`config.mk`:
```
export PLATFORM = asap7
export DESIGN_NAME = fifo_rd_stream
export DESIGN_NICKNAME = d
export VERILOG_FILES = /design/src/rtl/fifo_stream_pkg.sv /design/src/rtl/fifo_rd_skid.sv /design/src/rtl/fifo_rd_stream.sv
export SDC_FILE = /design/constraint.sdc
export NUM_CORES = 1
export LEC_CHECK = 0
export BUFFER_PORTS_ARGS = -buffer_cell BUFx4_ASAP7_75t_R
export CAP_MARGIN = 5
export CORE_UTILIZATION = 62
export CORNER = WC
export DETAILED_ROUTE_END_ITERATION = 10
export PLACE_DENSITY = 0.91
export SKIP_LAST_GASP = 1
export SLEW_MARGIN = 20
export SYNTH_ARGS = -nofsm -noshare
export SYNTH_HDL_FRONTEND = slang
export SYNTH_SLANG_ARGS = --single-unit
```
`constraint.sdc`:
```
# times in ps, capacitances in fF
create_clock -name rclk -period 650 [get_ports rclk]
set_clock_uncertainty 15 [all_clocks]
set_input_delay 65 -clock rclk [delete_from_list [all_inputs] [get_ports rclk]]
set_output_delay 65 -clock rclk [all_outputs]
set_load 1 [all_outputs]
```
`src/rtl/fifo_stream_pkg.sv`:
```
// Shared types for the async-FIFO read-side stream stage.
// Pure typedefs and constants; no latency, no flow control.
package fifo_stream_pkg;
  localparam int DEF_DW = 32;

  typedef struct packed {
    logic [DEF_DW-1:0] data;
    logic              last;
  } stream_beat_t;

  typedef logic [1:0] occ_t;
endpackage

```
`src/rtl/fifo_rd_skid.sv`:
```
// 2-entry in-order shift buffer; a push lands in the first free slot, a pop shifts entry 1 to the head.
// Latency: a push into an empty buffer is on head one edge later; push is refused upstream at occ=2.
module fifo_rd_skid #(
  parameter int W = fifo_stream_pkg::DEF_DW + 1
) (
  input  logic         clk,
  input  logic         rst_n,
  input  logic         push,
  input  logic [W-1:0] din,
  input  logic         pop,
  output logic [1:0]   occ,
  output logic [W-1:0] head
);
  import fifo_stream_pkg::*;

  occ_t         occ_q;
  logic [W-1:0] ent0;
  logic [W-1:0] ent1;

  always_ff @(posedge clk) begin
    if (!rst_n) begin
      occ_q <= '0;
      ent0  <= '0;
      ent1  <= '0;
    end else begin
      unique case ({push, pop})
        2'b10: begin
          if (occ_q == 2'd0) ent0 <= din;
          else               ent1 <= din;
          occ_q <= occ_q + 2'd1;
        end
        2'b01: begin
          ent0  <= ent1;
          occ_q <= occ_q - 2'd1;
        end
        // Occupancy is unchanged; with one entry the new word replaces the leaving head.
        2'b11: begin
          if (occ_q == 2'd1) begin
            ent0 <= din;
          end else begin
            ent0 <= ent1;
            ent1 <= din;
          end
        end
        default: ;
      endcase
    end
  end

  assign occ  = occ_q;
  assign head = ent0;

  assert property (@(posedge clk) disable iff (!rst_n) !(push && occ_q == 2'd2));
  assert property (@(posedge clk) disable iff (!rst_n) !(pop && occ_q == 2'd0));
  assert property (@(posedge clk) disable iff (!rst_n) occ_q <= 2'd2);
endmodule

```
`src/rtl/fifo_rd_stream.sv`:
```
// Drains a show-ahead FIFO into a valid/ready stream, tagging the last word of each fixed-length frame.
// Latency: pop at edge N is on m_data at edge N+1; m_ready low holds outputs and stops pops at 2 buffered.
module fifo_rd_stream #(
  parameter int DW        = fifo_stream_pkg::DEF_DW,
  parameter int FRAME_LEN = 16,
  parameter int FCW       = 16
) (
  input  logic           rclk,
  input  logic           rrst_n,
  input  logic           en,
  input  logic [DW-1:0]  rdata,
  input  logic           rempty,
  output logic           rinc,
  output logic [DW-1:0]  m_data,
  output logic           m_valid,
  output logic           m_last,
  input  logic           m_ready,
  output logic [FCW-1:0] frame_cnt,
  output logic           busy
);
  import fifo_stream_pkg::*;

  localparam int             BCW       = 16;
  localparam logic [BCW-1:0] LAST_BEAT = BCW'(FRAME_LEN - 1);

  occ_t           occ;
  logic [DW:0]    head;
  logic [BCW-1:0] beat_cnt;
  logic [FCW-1:0] frame_q;
  logic           accept;
  logic           tag_last;

  // Registered occupancy only: an output pop in the same cycle does not free a slot early.
  assign rinc     = rrst_n & en & ~rempty & (occ < 2'd2);
  assign accept   = m_valid & m_ready;
  assign tag_last = (beat_cnt == LAST_BEAT);

  fifo_rd_skid #(.W(DW + 1)) u_skid (
    .clk   (rclk),
    .rst_n (rrst_n),
    .push  (rinc),
    .din   ({rdata, tag_last}),
    .pop   (accept),
    .occ   (occ),
    .head  (head)
  );

  assign m_valid = (occ != 2'd0);
  assign m_data  = head[DW:1];
  assign m_last  = head[0];

  always_ff @(posedge rclk) begin
    if (!rrst_n) begin
      beat_cnt <= '0;
      frame_q  <= '0;
    end else begin
      if (rinc) beat_cnt <= tag_last ? '0 : beat_cnt + 1'b1;
      if (accept && m_last) frame_q <= frame_q + 1'b1;
    end
  end

  assign frame_cnt = frame_q;
  assign busy      = (occ != 2'd0) || (beat_cnt != '0);
endmodule

```
== Word-level counts from Yosys, hierarchy flattened ==
Cells that the tools add are included.

* Output and inout port bits: 52
* Register bits after elaboration: 100
* RAM bits: 0
* ROM bits: 0
* Latch bits: 0
* Memories: 0
* Logic and storage cells: 41

* Multiply operators: 0
* Mux-type cells: 8
* Magnitude comparators: 1
* Add/subtract/negate cells: 4
* Reduce and logical (&&, ||, !) cells: 10
* Div/mod/pow operators: 0
* Shift operators: 0
* Bitwise operators: 5
* Equal/unequal tests: 8

{| class="wikitable"
|+ Operator list
! operator !! count
|-
| $mux 33 || 4
|-
| $pmux 33 s3 || 1
|-
| $pmux 33 s2 || 1
|-
| $add 16x1->16 const B || 2
|-
| $eq 16x4->1 const B || 1
|-
| $mux 16 || 1
|-
| $reduce_bool 16->1 || 1
|-
| $reduce_bool 2->1 || 3
|-
| $and 1x1->1 || 4
|-
| $eq 2x1->1 const B || 2
|-
| $eq 2x2->1 const B || 2
|-
| $ne 2x2->1 const B || 2
|-
| $pmux 2 s2 || 1
|-
| $reduce_and 3->1 || 1
|-
| $reduce_bool 3->1 || 1
|-
| $add 2x1->2 const B || 1
|-
| $logic_not 2->1 || 1
|-
| $lt 2x2->1 const B || 1
|-
| $ne 2x1->1 const B || 1
|-
| $reduce_and 2->1 || 1
|-
| $sub 2x1->2 const B || 1
|-
| $logic_and 1x1->1 || 1
|-
| $logic_or 1x1->1 || 1
|-
| $not 1->1 || 1
|}

== Logic depth before layout (Yosys ltp) ==
Gate-level depths: netlist (run 1).

* Word-level depth: 6
* Depth in mapped cells: 10

== By module ==
Synthesis (run 1) repeated with hierarchy kept, for this count alone.

* Cells, all modules: 586
* Area, all modules: 73.221 um^2

{| class="wikitable"
|+ Modules (own cells, without submodules)
! module !! cells each !! seq. area each (um^2) !! area an instance (um^2) !! instances
|-
| fifo_rd_skid || 375 || 19.829 || 46.627 || 1
|-
| fifo_rd_stream || 211 || 9.331 || 26.594 || 1
|}

== Worst setup path after synthesis (run 1) ==
No wires, ideal clock.

* Path kind: reg-to-reg
* From: register u_skid.occ_q[0] (netlist: u_skid.occ[0])
* To: register u_skid.ent0[10] (netlist: u_skid.head[10])
* Setup slack: 239.7 ps
* Arrival time: 367.8 ps
* Period minus slack after synthesis: 410.3 ps
* Required time: 607.4 ps
* Cell stages (with the launch flop): 7
* Path through: DFFHQNx1 AND2x4 AND4x1 OA21x2 BUFx2 AO32x1 BUFx2

* Word-level cells in the longest chain between the ends: 5

{| class="wikitable"
|+ RTL lines
! element !! RTL line !! text
|-
| start: declaration || fifo_rd_skid.sv:16 || <nowiki>occ_t occ_q;</nowiki>
|-
| start signal: assignment || fifo_rd_skid.sv:30 || <nowiki>occ_q <= occ_q + 2'd1;</nowiki>
|-
| start signal: assignment || fifo_rd_skid.sv:34 || <nowiki>occ_q <= occ_q - 2'd1;</nowiki>
|-
| $lt 2x2->1 / $reduce_bool 2->1 (equally long branches) || fifo_rd_stream.sv:34, fifo_rd_stream.sv:48 ||
|-
| $and 1x1->1 (on tied branches) || fifo_rd_stream.sv:34, fifo_rd_stream.sv:35 ||
|-
| $eq 2x2->1 / $eq 2x1->1 (equally long branches) || fifo_rd_skid.sv:26 || <nowiki>unique case ({push, pop})</nowiki>
|-
| $ne 2x1->1 (no line) / $reduce_bool 3->1 (equally long branches) || -- ||
|-
| $reduce_and 2->1 (no line) || -- ||
|-
| end signal: assignment || fifo_rd_skid.sv:28 || <nowiki>if (occ_q == 2'd0) ent0 <= din;</nowiki>
|-
| end signal: assignment || fifo_rd_skid.sv:33 || <nowiki>ent0 <= ent1;</nowiki>
|-
| end signal: assignment || fifo_rd_skid.sv:39 || <nowiki>ent0 <= din;</nowiki>
|-
| end: declaration || fifo_rd_skid.sv:17 || <nowiki>logic [W-1:0] ent0;</nowiki>
|}

Parallel ways exist; a longest one is shown, timed or not.
A chain may end at the register's enable or synchronous reset.

== Worst setup path after layout (run 1) ==
* From: register u_skid.occ_q[1] (netlist: u_skid.occ[1])
* To: output rinc

* Word-level cells in the longest chain between the ends: 2

{| class="wikitable"
|+ RTL lines
! element !! RTL line !! text
|-
| $lt 2x2->1 || fifo_rd_stream.sv:34 || <nowiki>assign rinc = rrst_n & en & ~rempty & (occ < 2'd2);</nowiki>
|-
| $and 1x1->1 || fifo_rd_stream.sv:34 ||
|-
| end: declaration || fifo_rd_stream.sv:13 || <nowiki>output logic rinc,</nowiki>
|}

No other way between the ends.

==> results.env, run 1 <==
IO_PINS=89
CP_SLOWEST_CELL='DFFHQNx1_ASAP7_75t_R'
HOLD_VIOL_FINAL=0
CLK-INSERTION-DELAY-LATE_PS=94
GRT_USAGE_PCT=9.85
DRTPASS1ITERATIONS=4
LAYOUT_CELLS_EXCL_FILL=698
WORST_EP_REQUIRED_TIME_PS=570
FINALCRITPERIODSHARE_PCT=77.9
FINISH.UTILIZATION_PCT=66.8
YOSYS.CELL_COUNT.TOP_TYPE='DFFHQNx1_ASAP7_75t_R'
WORST_SETUP_HOLD_PATH_CLK_SLEW_PS=43
HOLD_CLASS='input port to flop'
START_UTIL_PCT=63.4
GRT_OVERFLOW=0
TNS_PS=0
CP-END-KIND='output pin'
WORSTPATHMAXFANOUT=39
FINAL_PERIOD_MINUS_WORST_SETUP_SLACK_PS=506
REPORT.FINAL.SLEW_VIOL_COUNT=0
DRT_ITER0_MARKERS=138
PLACEMENT_ROWS=40
CTS.PATH.MAX_BUFFERS=2
SEQUENTIAL_SHARE_OF_THE_SYNTHESIZED_AREA_PCT=38.9
FILLERINSTANCES=581
SLEW-LIMIT-HEADROOM_PCT=35.6
DETAIL_ROUTE.WL_PER_CELL_UM=1.93
DIE_AREA_SQ_UM=169
YOSYSWARNINGCOUNT=1
CTS_REPAIR_RESIZE_COUNT=0
NETLIST_AREA_SQ_UM=75.0
HTREE_NUM_LEVELS=3
VDD_DROP_MAX_mV=2.14
GRT_SETUP_UNREPAIRED='false'
DRC=0
POST_SYNTH_INST_COUNT=618
MAX_FREQ_MHz=1970
CTS_SETUP_BUFFERS=0
ASYNC_RESET_FF_SHARE_PCT=0
IO_BUFFER_COUNT=88
FP.DIEW_UM=13.0
DETAILROUTE.VIA_COUNT=5171
DP.FINAL_HPWL_UM=936
NETLIST_TOP_CELLS_COUNT='100 x DFFHQNx1_ASAP7_75t_R, 95 x INVx1_ASAP7_75t_R, 64 x BUFx2_ASAP7_75t_R'
FP.DIEH_UM=13.0
AVGVIACOUNTPERCELL=7.41
CP_NUM_BUF_INV=3
OUTCOME='completed'
POSTSYNTHAREAPERCELL_SQ_UM=0.121
DETAIL-ROUTE-ANTENNA-NETS=0
CAP_VIOL_MAX_COUNT=0
NUMCLOCKSINKS=100
POST_SYNTH_TOP_AREA_CELL='DFFHQNx1_ASAP7_75t_R'
NUMPLACEDINSTANCES=683
SYN_NETS=655
YOSYS-TOP-CELLS-AREA='DFFHQNx1_ASAP7_75t_R 39%, BUFx2_ASAP7_75t_R 6.2%, OA211x2_ASAP7_75t_R 6.1%'
SETUP_WS_PS=144
POST_SYNTHESIS_SEQUENTIAL_ELEMENT_COUNT=100
SHARE_OF_CELLS_ABOVE_DRIVE_STRENGTH_1_PCT=30.4
DR_WL_M3_UM=655
NNETSFINAL=651
AREA_GROWTH_SYN_TO_LAYOUT_PCT=5.46
GRT_PASS1_WL_UM=2200
POWER_LEAKAGE_nW=1120
TIGHTEST_SLEW_PS=206
YOSYSTOPAREACELLSHARE_PCT=38.9
LARGEST_NET_DEGREE_AT_THE_START_OF_GLOBAL_ROUTING=67
ANTENNA_CELLS_INSERTED=0
PLACE_WS_PS=159
SETUP_VIOL=0
WORST_PATH_LARGEST_CELL_DELAY_PS=106
VIAS_IN_THE_FIRST_GLOBAL_ROUTE=4937
WL_M4_UM=172
PLACE.GP.CONGESTION=0.552
POWER_DENSITY_OVER_THE_CELLS_nW_PER_UM2=3270
DOMINANTREGCELLSYNTH='DFFHQNx1_ASAP7_75t_R'
CP_CELL_SEQUENCE='INVx1 -> OR3x1 -> INVx4 -> BUFx4'
TOTALWIRELENGTH_UM=1350
M2WIRELENGTH_UM=465
PLACEMENT.CELL_AREA_SQ_UM=77.3
CTS-HOLD-FIX-BUFFERS=0
CTS.ROOT.BUFFER_CELL='BUFx4_ASAP7_75t_R'
WORST_PATH_DOMINANT_CELL_FAMILY='buffers and inverters'
FINISH.INSTANCE_AREA_SQ_UM=79.1
NETLIST-CELL-TYPE-COUNT=32
DESIGN.CORE.AREA_SQ_UM=118
SETUP.WORST_PATH.CLASS='flop to output pin'
START_KIND='flop'
WORST_EP_ARRIVAL_TIME_PS=426
CTS_TREE='built'
CTS_INSERTED_BUFFERS=9
placed cells by master, fill, tap and decap left out:
cell type and n:
AO21x1_ASAP7_75t_R 44, NAND2x1_ASAP7_75t_R 39, OR5x1_ASAP7_75t_R 5, XOR2x2_ASAP7_75t_R 1, AND3x1_ASAP7_75t_R 16, BUFx24_ASAP7_75t_R 1
NOR3x1_ASAP7_75t_R 4, INVx3_ASAP7_75t_R 1, BUFx5_ASAP7_75t_R 1, AOI211x1_ASAP7_75t_R 2, XNOR2x2_ASAP7_75t_R 4, INVx4_ASAP7_75t_R 2
AO31x2_ASAP7_75t_R 1, NAND2x2_ASAP7_75t_R 1, OA31x2_ASAP7_75t_R 4, OR2x2_ASAP7_75t_R 8, AND5x1_ASAP7_75t_R 8, OR3x1_ASAP7_75t_R 47
OA211x2_ASAP7_75t_R 39, BUFx2_ASAP7_75t_R 7, AOI21x1_ASAP7_75t_R 4, INVx6_ASAP7_75t_R 1, OR4x1_ASAP7_75t_R 9, AND4x1_ASAP7_75t_R 8
AO32x1_ASAP7_75t_R 32, AND2x4_ASAP7_75t_R 1, OAI21x1_ASAP7_75t_R 7, BUFx4f_ASAP7_75t_R 1, DFFHQNx1_ASAP7_75t_R 100, INVx1_ASAP7_75t_R 95
AND2x2_ASAP7_75t_R 12, OA21x2_ASAP7_75t_R 6, NOR2x1_ASAP7_75t_R 10, BUFx4_ASAP7_75t_R 97
flip-flops by register name, summed over array words and instances (netlist names):
name         count
u_skid.ent1     33
frame_cnt       16
beat_cnt        16
u_skid.occ       2
u_skid.head     33
cell families (layout without fill, tap and decap cells):
| group | count (synthesis) | in the layout | share of synthesized area (%) |
|---|---|---|---|
| buffers and inverters | 206 | 206 | 18.4 |
| XOR/XNOR | 5 | 5 | 1.07 |
| AO/OA/AOI/OAI | 139 | 139 | 20.6 |
| flip-flops | 100 | 100 | 38.9 |
| AND/OR/NAND/NOR | 168 | 168 | 21.0 |
final cells by class:
type | instances | area, sq um | share of cell area, %
clock inverters | 2 | 0.190 | 0.240
well taps | 80 | 2.33 | 2.95
multi-input cells | 312 | 32.0 | 40.5
repair buffers | 94 | 9.46 | 12.0
clock buffers | 13 | 1.62 | 2.05
flip-flops and latches | 100 | 29.2 | 36.9
inverters | 97 | 4.33 | 5.47
layer usage:
metal | global-route usage [%] | part of all wire (%) | vias up
M7 | 0 | 0 | -
M6 | 0 | 0 | 0
M5 | 3.04 | 3.8 | 0
M4 | 3.30 | 13 | 66
M3 | 20.1 | 49 | 371
M2 | 21.7 | 35 | 2703
M1 | - | - | 2031
where the power goes:
part | switching, mW | internal [mW] | total [mW]
Combinational | 0.0124 | 0.0143 | 0.0275
Clock | 0.0456 | 0.0376 | 0.0832
Sequential | 0.00121 | 0.147 | 0.148
Total | 0.0592 | 0.199 | 0.259
stage by stage:
stage	hold slack (ps)	power, mW
after floorplan	63.8	0.175
after global placement	68.7	0.181
after detailed placement	70.0	0.182
after CTS	10.7	0.259
after global routing	5.41	0.265
final	12.3	0.259
worst paths after layout:
check | from | slack [ps] | cells after the start | end
max | u_skid.occ[1] | 144 | 4 | rinc
min reg2reg | beat_cnt[10] | 69 | 1 | beat_cnt[10]
min | rdata[8] | 12 | 2 | u_skid.ent1[9]
max reg2reg | u_skid.occ[0] | 177 | 6 | u_skid.head[0]
Power figures use the tool's default switching activity.
==> run 2, diff against run 1 <==
--- a/config.mk
+++ b/config.mk
@@ -5,12 +5,13 @@
 export SDC_FILE = /design/constraint.sdc
 export NUM_CORES = 1
 export LEC_CHECK = 0
+export ABC_AREA = 1
 export BUFFER_PORTS_ARGS = -buffer_cell BUFx4_ASAP7_75t_R
 export CAP_MARGIN = 5
-export CORE_UTILIZATION = 62
+export CORE_UTILIZATION = 53
 export CORNER = WC
 export DETAILED_ROUTE_END_ITERATION = 10
-export PLACE_DENSITY = 0.91
+export PLACE_DENSITY = 0.83
 export SKIP_LAST_GASP = 1
 export SLEW_MARGIN = 20
 export SYNTH_ARGS = -nofsm -noshare
==> constraint.sdc (replaced) <==
# times in ps, capacitances in fF
create_clock -name rclk -period 440 [get_ports rclk]
set_clock_uncertainty 15 [all_clocks]
set_input_delay 44 -clock rclk [delete_from_list [all_inputs] [get_ports rclk]]
set_output_delay 44 -clock rclk [all_outputs]
set_load 1 [all_outputs]
==> run 2 against run 1 <==
Compared with the run above:
- combinational power grew to 3.7 times the previous value
- highest routed layer unchanged
- final cell count is 33% higher
- global-route usage is 0.059 points lower
- sequential cell count stayed put
- non-clock buffer count is 96 higher
- critical path type is now flop to flop
- critical path depth is 4 higher
- synthesized cell count is 7.9% higher
- power is 74% higher
- area after synthesis is 10% higher
- final area is 27% higher
- register-to-register slack worse by 170 ps
==> results.env, run 2 <==
OUTCOME='completed'
POWER_DENSITY_OVER_THE_CELLS_nW_PER_UM2=4480  # +37%
DETAIL-ROUTE-ANTENNA-NETS=0  # unchanged
SETUP_VIOL=0  # unchanged
NETLIST_TOP_CELLS_COUNT='108 x INVx1_ASAP7_75t_R, 100 x DFFHQNx1_ASAP7_75t_R, 77 x OAI21x1_ASAP7_75t_R'
DRT_ITER0_MARKERS=67  # -51%
CTS.ROOT.BUFFER_CELL='BUFx4_ASAP7_75t_R'
YOSYSTOPAREACELLSHARE_PCT=35.3  # -3.5 points
LARGEST_NET_DEGREE_AT_THE_START_OF_GLOBAL_ROUTING=54  # -19%
MOST-COMMON-LAYOUT-CELLS='104 x INVx1_ASAP7_75t_R, 99 x DFFHQNx1_ASAP7_75t_R, 97 x BUFx4_ASAP7_75t_R'
INTERNAL_POWER_mW=0.324  # +63%
TOTALWIRELENGTH_UM=1660  # +24%
REPORT.FINAL.SLEW_VIOL_COUNT=0  # unchanged
IO_BUFFER_COUNT=88  # unchanged
GRT_PASS1_WL_UM=2690  # +23%
FP.DIEH_UM=14.5  # +11%
DETAIL_ROUTE.WL_PER_CELL_UM=1.80  # -6.8%
FP.DIEW_UM=14.5  # +11%
SHARE_SEQ_OF_TOTAL_POWER_PCT=51.0  # -6.2 points
START_KIND='flop'
YOSYS.CELL_COUNT.TOP_TYPE='INVx1_ASAP7_75t_R'
NETLIST_AREA_SQ_UM=82.5  # +10%
PLACE_WS_PS=4.85  # -154 ps
POWER_LEAKAGE_nW=1360  # +21%
HOLD_VIOL_FINAL=0  # unchanged
START_UTIL_PCT=54.7  # -8.7 points
ANTENNA_CELLS_INSERTED=0  # unchanged
DIE_AREA_SQ_UM=210  # +24%
DETAILROUTE.VIA_COUNT=6082  # +18%
FINALCRITPERIODSHARE_PCT=98.6
DRTPASS1ITERATIONS=3  # -1
GRT_USAGE_PCT=9.79  # -0.059 points
WORST_SETUP_HOLD_PATH_CLK_SLEW_PS=44  # about the same
DR_WL_M3_UM=870  # +33%
DP.FINAL_HPWL_UM=1170  # +25%
SEQUENTIAL_SHARE_OF_THE_SYNTHESIZED_AREA_PCT=35.3  # -3.5 points
CTS_TREE='built'
M2WIRELENGTH_UM=580  # +25%
FILLERINSTANCES=697  # +20%
MULTI_INPUT_COMB_AREA_SQ_UM=44.8  # +40%
NNETSFINAL=867  # +33%
POST_SYNTH_TOP_AREA_CELL='DFFHQNx1_ASAP7_75t_R'
CTS.PATH.MAX_BUFFERS=2  # unchanged
FINAL.HOLD.WORST_SLACK_PS=2.72  # -9.59 ps
AVGVIACOUNTPERCELL=6.58  # -11%
ASYNC_RESET_FF_SHARE_PCT=0  # unchanged
WORST_EP_REQUIRED_TIME_PS=503  # -67 ps
CLOCKPOWERSHARE_PCT=26.5  # -5.6 points
POWER.SHARE.SWITCHING_PCT=27.9  # +5.1 points
PLACE.GP.CONGESTION=0.549  # -0.65%
TNS_PS=0  # unchanged
FINISH.UTILIZATION_PCT=66.8  # about the same
FF_LATCH_AREA_SQ_UM=29.2  # about the same
DRC=0  # unchanged
GRT_OVERFLOW=0  # unchanged
AREA_GROWTH_SYN_TO_LAYOUT_PCT=22.1
CAP_VIOL_MAX_COUNT=0  # unchanged
WL_M4_UM=149  # -13%
IO_PINS=89  # unchanged
VDD_DROP_MAX_mV=1.61  # -25%
MAX_FREQ_MHz=2310
SLEW-LIMIT-HEADROOM_PCT=29.4  # -6.2 points
SETUP_WS_PS=6.21  # -137 ps
POSTSYNTHAREAPERCELL_SQ_UM=0.124  # +1.9%
PLACEMENT.CELL_AREA_SQ_UM=93.3  # +21%
DESIGN.CORE.AREA_SQ_UM=151  # +27%
HTREE_NUM_LEVELS=3  # unchanged
WORST_EP_ARRIVAL_TIME_PS=497  # +70 ps
VIAS_IN_THE_FIRST_GLOBAL_ROUTE=5853  # +19%
HOLD_CLASS='input port to flop'
FINISH.INSTANCE_AREA_SQ_UM=101  # +27%
WORSTPATHMAXFANOUT=22  # -44%
POWER.COMBINATIONAL.FRACTION_PCT=22.5  # +12 points
GRT_SETUP_UNREPAIRED='true'
POST_SYNTHESIS_SEQUENTIAL_ELEMENT_COUNT=100  # unchanged
PLACEMENT_ROWS=45  # +13%
SHARE_OF_CELLS_ABOVE_DRIVE_STRENGTH_1_PCT=34.3  # +3.8 points
YOSYSWARNINGCOUNT=1  # unchanged
POWER_SWITCHING_mW=0.126  # +110%
FINAL_PERIOD_MINUS_WORST_SETUP_SLACK_PS=434
POST_SYNTH_INST_COUNT=667  # +7.9%
YOSYS-TOP-CELLS-AREA='DFFHQNx1_ASAP7_75t_R 35%, OAI21x1_ASAP7_75t_R 11%, NOR2x1_ASAP7_75t_R 7.5%'
CTS_INSERTED_BUFFERS=9  # unchanged
FINAL_COMMON_CELL='INVx1_ASAP7_75t_R'
DOMINANTREGCELLSYNTH='DFFHQNx1_ASAP7_75t_R'
NUMCLOCKSINKS=100  # unchanged
SYN_NETS=704  # +7.5%
SETUP.WORST_PATH.CLASS='flop to flop'
NETLIST-CELL-TYPE-COUNT=29  # -9.4%
CP-END-KIND='flop'
TIGHTEST_SLEW_PS=226  # +19.9 ps
CLK-INSERTION-DELAY-LATE_PS=98  # +4 ps
## run 2: what timing repair did
item                                    in CTS  in global routing
hold buffers                                35                 13
endpoints found under the setup margin       2                 41
pin swaps                                    0                  2
gates resized for setup                      8                  4
setup buffers                               12                 14
hold endpoints to repair                    66                 13
## run 2: through the flow
stage / total power [mW] / std cells
finish: 0.451 / 925
detailed placement: 0.333 / 838
global route: 0.464 / 925
floorplan: 0.302 / 667
global placement: 0.332 / 838
CTS: 0.449 / 900
## run 2: logic make-up (layout without fill, tap and decap cells)
group / after synthesis / in the layout / share of synthesized area (%)
xor+xnor: 1 / 1 / 0.194
buf+inv: 148 / 316 / 10.8
compound gates: 213 / 213 / 27.7
flops: 100 / 100 / 35.3
simple gates: 205 / 205 / 25.9
## run 2: worst paths after layout
kind / endpoint / slack (ps) / start / cells after the start
worst max-delay path: beat_cnt[6] / 6 / u_skid.occ[1] / 8
worst min register to register: frame_cnt[8] / 71 / frame_cnt[8] / 1
worst max register to register: beat_cnt[6] / 6 / u_skid.occ[1] / 8
worst min-delay path: u_skid.ent1[17] / 3 / rdata[16] / 4
## run 2: layout make-up
cell class | count | share of cell area, %
timing repair buffer | 190 | 17.4
sequential | 100 | 29.0
clock inverter | 3 | 0.217
multi-input combinational | 419 | 44.4
inverter | 110 | 4.96
clock buffer | 13 | 1.46
tap | 90 | 2.60
## run 2: power groups by stage
stage,Combinational [mW],Clock (mW),Sequential [mW]
floorplan,0.0634,0,0.239
global placement,0.0922,0,0.239
detailed placement,0.0936,0,0.240
CTS,0.0992,0.120,0.230
global route,0.107,0.127,0.231
finish,0.102,0.120,0.230
## run 2: critical path, stage by stage (launching register included)
cell and delay (ps):
DFFHQNx1_ASAP7_75t_R 87, BUFx2_ASAP7_75t_R 33, INVx1_ASAP7_75t_R 14, OR3x2_ASAP7_75t_R 82, BUFx12f_ASAP7_75t_R 46, NOR2x1_ASAP7_75t_R 27, NAND2x1_ASAP7_75t_R 37, NOR2x1_ASAP7_75t_R 30
OA21x2_ASAP7_75t_R 38
## run 2: per-layer routing
metal	global-route usage, %	share of wire [%]	up-vias
M6	0	0	0
M7	0	0	-
M2	21.0	35	3242
M1	-	-	2442
M3	20.6	52	329
M4	2.19	9.0	69
M5	3.65	3.7	0
==> run 3, diff against run 2 <==
==> constraint.sdc (replaced) <==
# times in ps, capacitances in fF
create_clock -name rclk -period 440 [get_ports rclk]
set_clock_uncertainty 15 [all_clocks]
set_input_delay 22 -clock rclk [delete_from_list [all_inputs] [get_ports rclk]]
set_output_delay 22 -clock rclk [all_outputs]
set_load 1 [all_outputs]
==> run 3 against run 2 <==
Compared with the run above:
- wire length decreased by 3.2%
- fmax increased by 1.0%
- combinational power about the same
- hold slack improved by 1.8 ps
- sequential share of layout area decreased by 0.20 points
- critical path depth decreased by 1
- first-iteration DRC count increased by 15%
- critical endpoint is now u_skid.ent1[22]
- largest cell class unchanged
- highest routed layer unchanged
==> results.env, run 3 (synthesis gave the netlist of run 2 again) <==
PLACE.GP.CONGESTION=0.553  # +0.73%
SHARE_OF_CELLS_ABOVE_DRIVE_STRENGTH_1_PCT=34.4  # +0.15 points
CTS.PATH.MAX_BUFFERS=2  # unchanged
HTREE_NUM_LEVELS=3  # unchanged
FP.DIEW_UM=14.5  # unchanged
DRC=0  # unchanged
ANTENNA_CELLS_INSERTED=0  # unchanged
TOTALWIRELENGTH_UM=1610  # -3.2%
FP.DIEH_UM=14.5  # unchanged
CTS_TREE='built'
POWER_SWITCHING_mW=0.129  # +2.0%
CLOCKPOWERSHARE_PCT=30.7  # +4.2 points
WORST_EP_REQUIRED_TIME_PS=501  # -2 ps
MIN_DELAY_WORST_ENDPOINT='u_skid.ent1[1]'
WORST_HOLD_PATH.NUM_CELLS=5  # +1
WORST_EP_ARRIVAL_TIME_PS=490  # -7 ps
WORST_SETUP_HOLD_PATH_CLK_SLEW_PS=46  # +2 ps
CAP_VIOL_MAX_COUNT=0  # unchanged
TNS_PS=0  # unchanged
SLEW-LIMIT-HEADROOM_PCT=32.5  # +3.1 points
NUMCLOCKSINKS=100  # unchanged
REG_TO_REG_SETUP_TIMING_SLACK_PS=11  # +4 ps
DIE_AREA_SQ_UM=210  # unchanged
FINALCRITPERIODSHARE_PCT=97.6  # -0.98 points
GRT_USAGE_PCT=9.64  # -0.15 points
DETAIL-ROUTE-ANTENNA-NETS=0  # unchanged
HOLD_CLASS='input port to flop'
WORSTREGTOREGCELLS=7  # -1
PLACEMENT_ROWS=45  # unchanged
MOST-COMMON-LAYOUT-CELLS='104 x INVx1_ASAP7_75t_R, 100 x DFFHQNx1_ASAP7_75t_R, 97 x BUFx4_ASAP7_75t_R'
DETAILROUTE.VIA_COUNT=6016  # -1.1%
CLK-INSERTION-DELAY-LATE_PS=98  # about the same
WL_M4_UM=145  # -2.7%
M2WIRELENGTH_UM=558  # -3.8%
POWER.COMBINATIONAL.FRACTION_PCT=21.1  # -1.4 points
POWER_DENSITY_OVER_THE_CELLS_nW_PER_UM2=4710  # +5.1%
DETAIL_ROUTE.WL_PER_CELL_UM=1.73  # -3.8%
DESIGN.CORE.AREA_SQ_UM=151  # unchanged
DRT_ITER0_MARKERS=77  # +15%
WORSTPATHMAXFANOUT=15  # -32%
IO_BUFFER_COUNT=88  # unchanged
FINISH.INSTANCE_AREA_SQ_UM=101  # +0.64%
NNETSFINAL=872  # +0.58%
DRTPASS1ITERATIONS=4  # +1
CTS_INSERTED_BUFFERS=9  # unchanged
SETUP.WORST_PATH.CLASS='flop to flop'
FINAL_PERIOD_MINUS_WORST_SETUP_SLACK_PS=429  # -4.29 ps
DR_WL_M3_UM=834  # -4.1%
AREA_GROWTH_SYN_TO_LAYOUT_PCT=22.9
LAYOUT_CELLS_EXCL_FILL=930  # +0.54%
PLACE_WS_PS=17.5  # +12.6 ps
LARGEST_NET_DEGREE_AT_THE_START_OF_GLOBAL_ROUTING=54  # unchanged
GRT_OVERFLOW=0  # unchanged
PLACEMENT.CELL_AREA_SQ_UM=93.2  # about the same
START_KIND='flop'
SETUP_VIOL=0  # unchanged
SHARE_SEQ_OF_TOTAL_POWER_PCT=48.2  # -2.8 points
IO_PINS=89  # unchanged
AVGVIACOUNTPERCELL=6.47  # -1.6%
VDD_DROP_MAX_mV=1.95  # +21%
SETUP_WS_PS=10.5  # +4.29 ps
POWER.SHARE.SWITCHING_PCT=26.9  # -0.99 points
REG2REG_TO='u_skid.ent1[22]'
OUTCOME='completed'
START_UTIL_PCT=54.7  # unchanged
MIN-DELAY-START='rdata[0]'
CRIT-REG2REG-LAUNCH='u_skid.occ[1]'
TIGHTEST_SLEW_PS=216  # -9.82 ps
CTS.ROOT.BUFFER_CELL='BUFx4_ASAP7_75t_R'
CP-END-KIND='flop'
CP_CELL_SEQUENCE='INVx1 -> OR3x2 -> INVx8 -> AND3x4 -> BUFx6f -> NOR2x1 -> NOR2x2'
CP_SLOWEST_CELL='DFFHQNx1_ASAP7_75t_R'
FINAL_COMMON_CELL='INVx1_ASAP7_75t_R'
POWER_LEAKAGE_nW=1360  # -0.21%
MAX_FREQ_MHz=2330  # +1.0%
NUMPLACEDINSTANCES=838  # unchanged
VIAS_IN_THE_FIRST_GLOBAL_ROUTE=5907  # +0.92%
INTERNAL_POWER_mW=0.348  # +7.3%
DP.FINAL_HPWL_UM=1140  # -3.2%
HOLD_VIOL_FINAL=0  # unchanged
WORST_PATH_LARGEST_CELL_DELAY_PS=89  # +2 ps
GRT_PASS1_WL_UM=2680  # -0.48%
GRT_SETUP_UNREPAIRED='true'
REPORT.FINAL.SLEW_VIOL_COUNT=0  # unchanged
[run 3: changes by cell type in the layout (fill, tap and decap cells not counted), moves of 2 or more]
cell | before | now
BUFx24_ASAP7_75t_R | 0 | 2
BUFx3_ASAP7_75t_R | 5 | 9
BUFx10_ASAP7_75t_R | 2 | 0
BUFx5_ASAP7_75t_R | 1 | 3
BUFx6f_ASAP7_75t_R | 10 | 8
[run 3: worst max-delay path by stage]
stage	from	to	slack, ps	depth (start not counted)
3_3_place_gp	u_skid.occ[1]	beat_cnt[6]	27	7
2_1_floorplan	u_skid.occ[1]	u_skid.ent1[10]	31	9
3_5_place_dp	u_skid.occ[1]	beat_cnt[6]	17	7
6_report	u_skid.occ[1]	u_skid.ent1[22]	11	7
4_1_cts	beat_cnt[5]	busy	1	5
5_1_grt	u_skid.occ[1]	u_skid.ent1[22]	-0.4	7
[run 3: power by group through the flow]
| stage | clock (mW) | combinational (mW) | sequential [mW] |
|---|---|---|---|
| 2_1_floorplan | 0 | 0.0634 | 0.239 |
| 3_3_place_gp | 0 | 0.0916 | 0.239 |
| 3_5_place_dp | 0 | 0.0927 | 0.239 |
| 4_1_cts | 0.147 | 0.101 | 0.230 |
| 5_1_grt | 0.154 | 0.106 | 0.231 |
| 6_report | 0.147 | 0.101 | 0.230 |
[run 3: critical path, delay by kind of cell (launching register included)]
kind                   cells  cell delay (ps)
and+or+nand+nor            4              195
buffers and inverters      3              106
DFF                        1               89
[run 3: what timing repair did]
item | CTS | global route
setup endpoints to repair | 2 | 2
resized for setup | 4 | 5
hold endpoints to repair | 69 | 0
hold buffers | 68 | 0
setup buffers | 1 | 9
pin swaps | 0 | 2
[run 3: metal layers]
layer / vias to the layer above / global-route usage (%) / part of all wire (%)
M1: 2452 / - / -
M2: 3168 / 20.5 / 35
M3: 329 / 20.4 / 52
M4: 67 / 2.19 / 9.0
M5: 0 / 3.61 / 4.3
M6: 0 / 0 / 0
M7: - / 0 / 0
[run 3: stage by stage]
step | power (mW) | utilization (%) | hold WS (ps)
2_1_floorplan | 0.302 | - | 17.7
3_3_place_gp | 0.331 | 61.8 | 60.8
3_5_place_dp | 0.332 | 61.8 | 61.5
4_1_cts | 0.478 | 66.6 | 2.93
5_1_grt | 0.490 | 67.2 | 1.26
6_report | 0.478 | 67.2 | 4.48
[run 3: layout make-up]
type                            instances  area, sq um
Clock inverter                          3        0.248
Tap cell                               90         2.62
Fill cell                             720         49.5
Multi-Input combinational cell        419         44.7
Inverter                              110         5.00
Clock buffer                           13         2.03
Timing Repair Buffer                  195         17.6
Sequential cell                       100         29.2
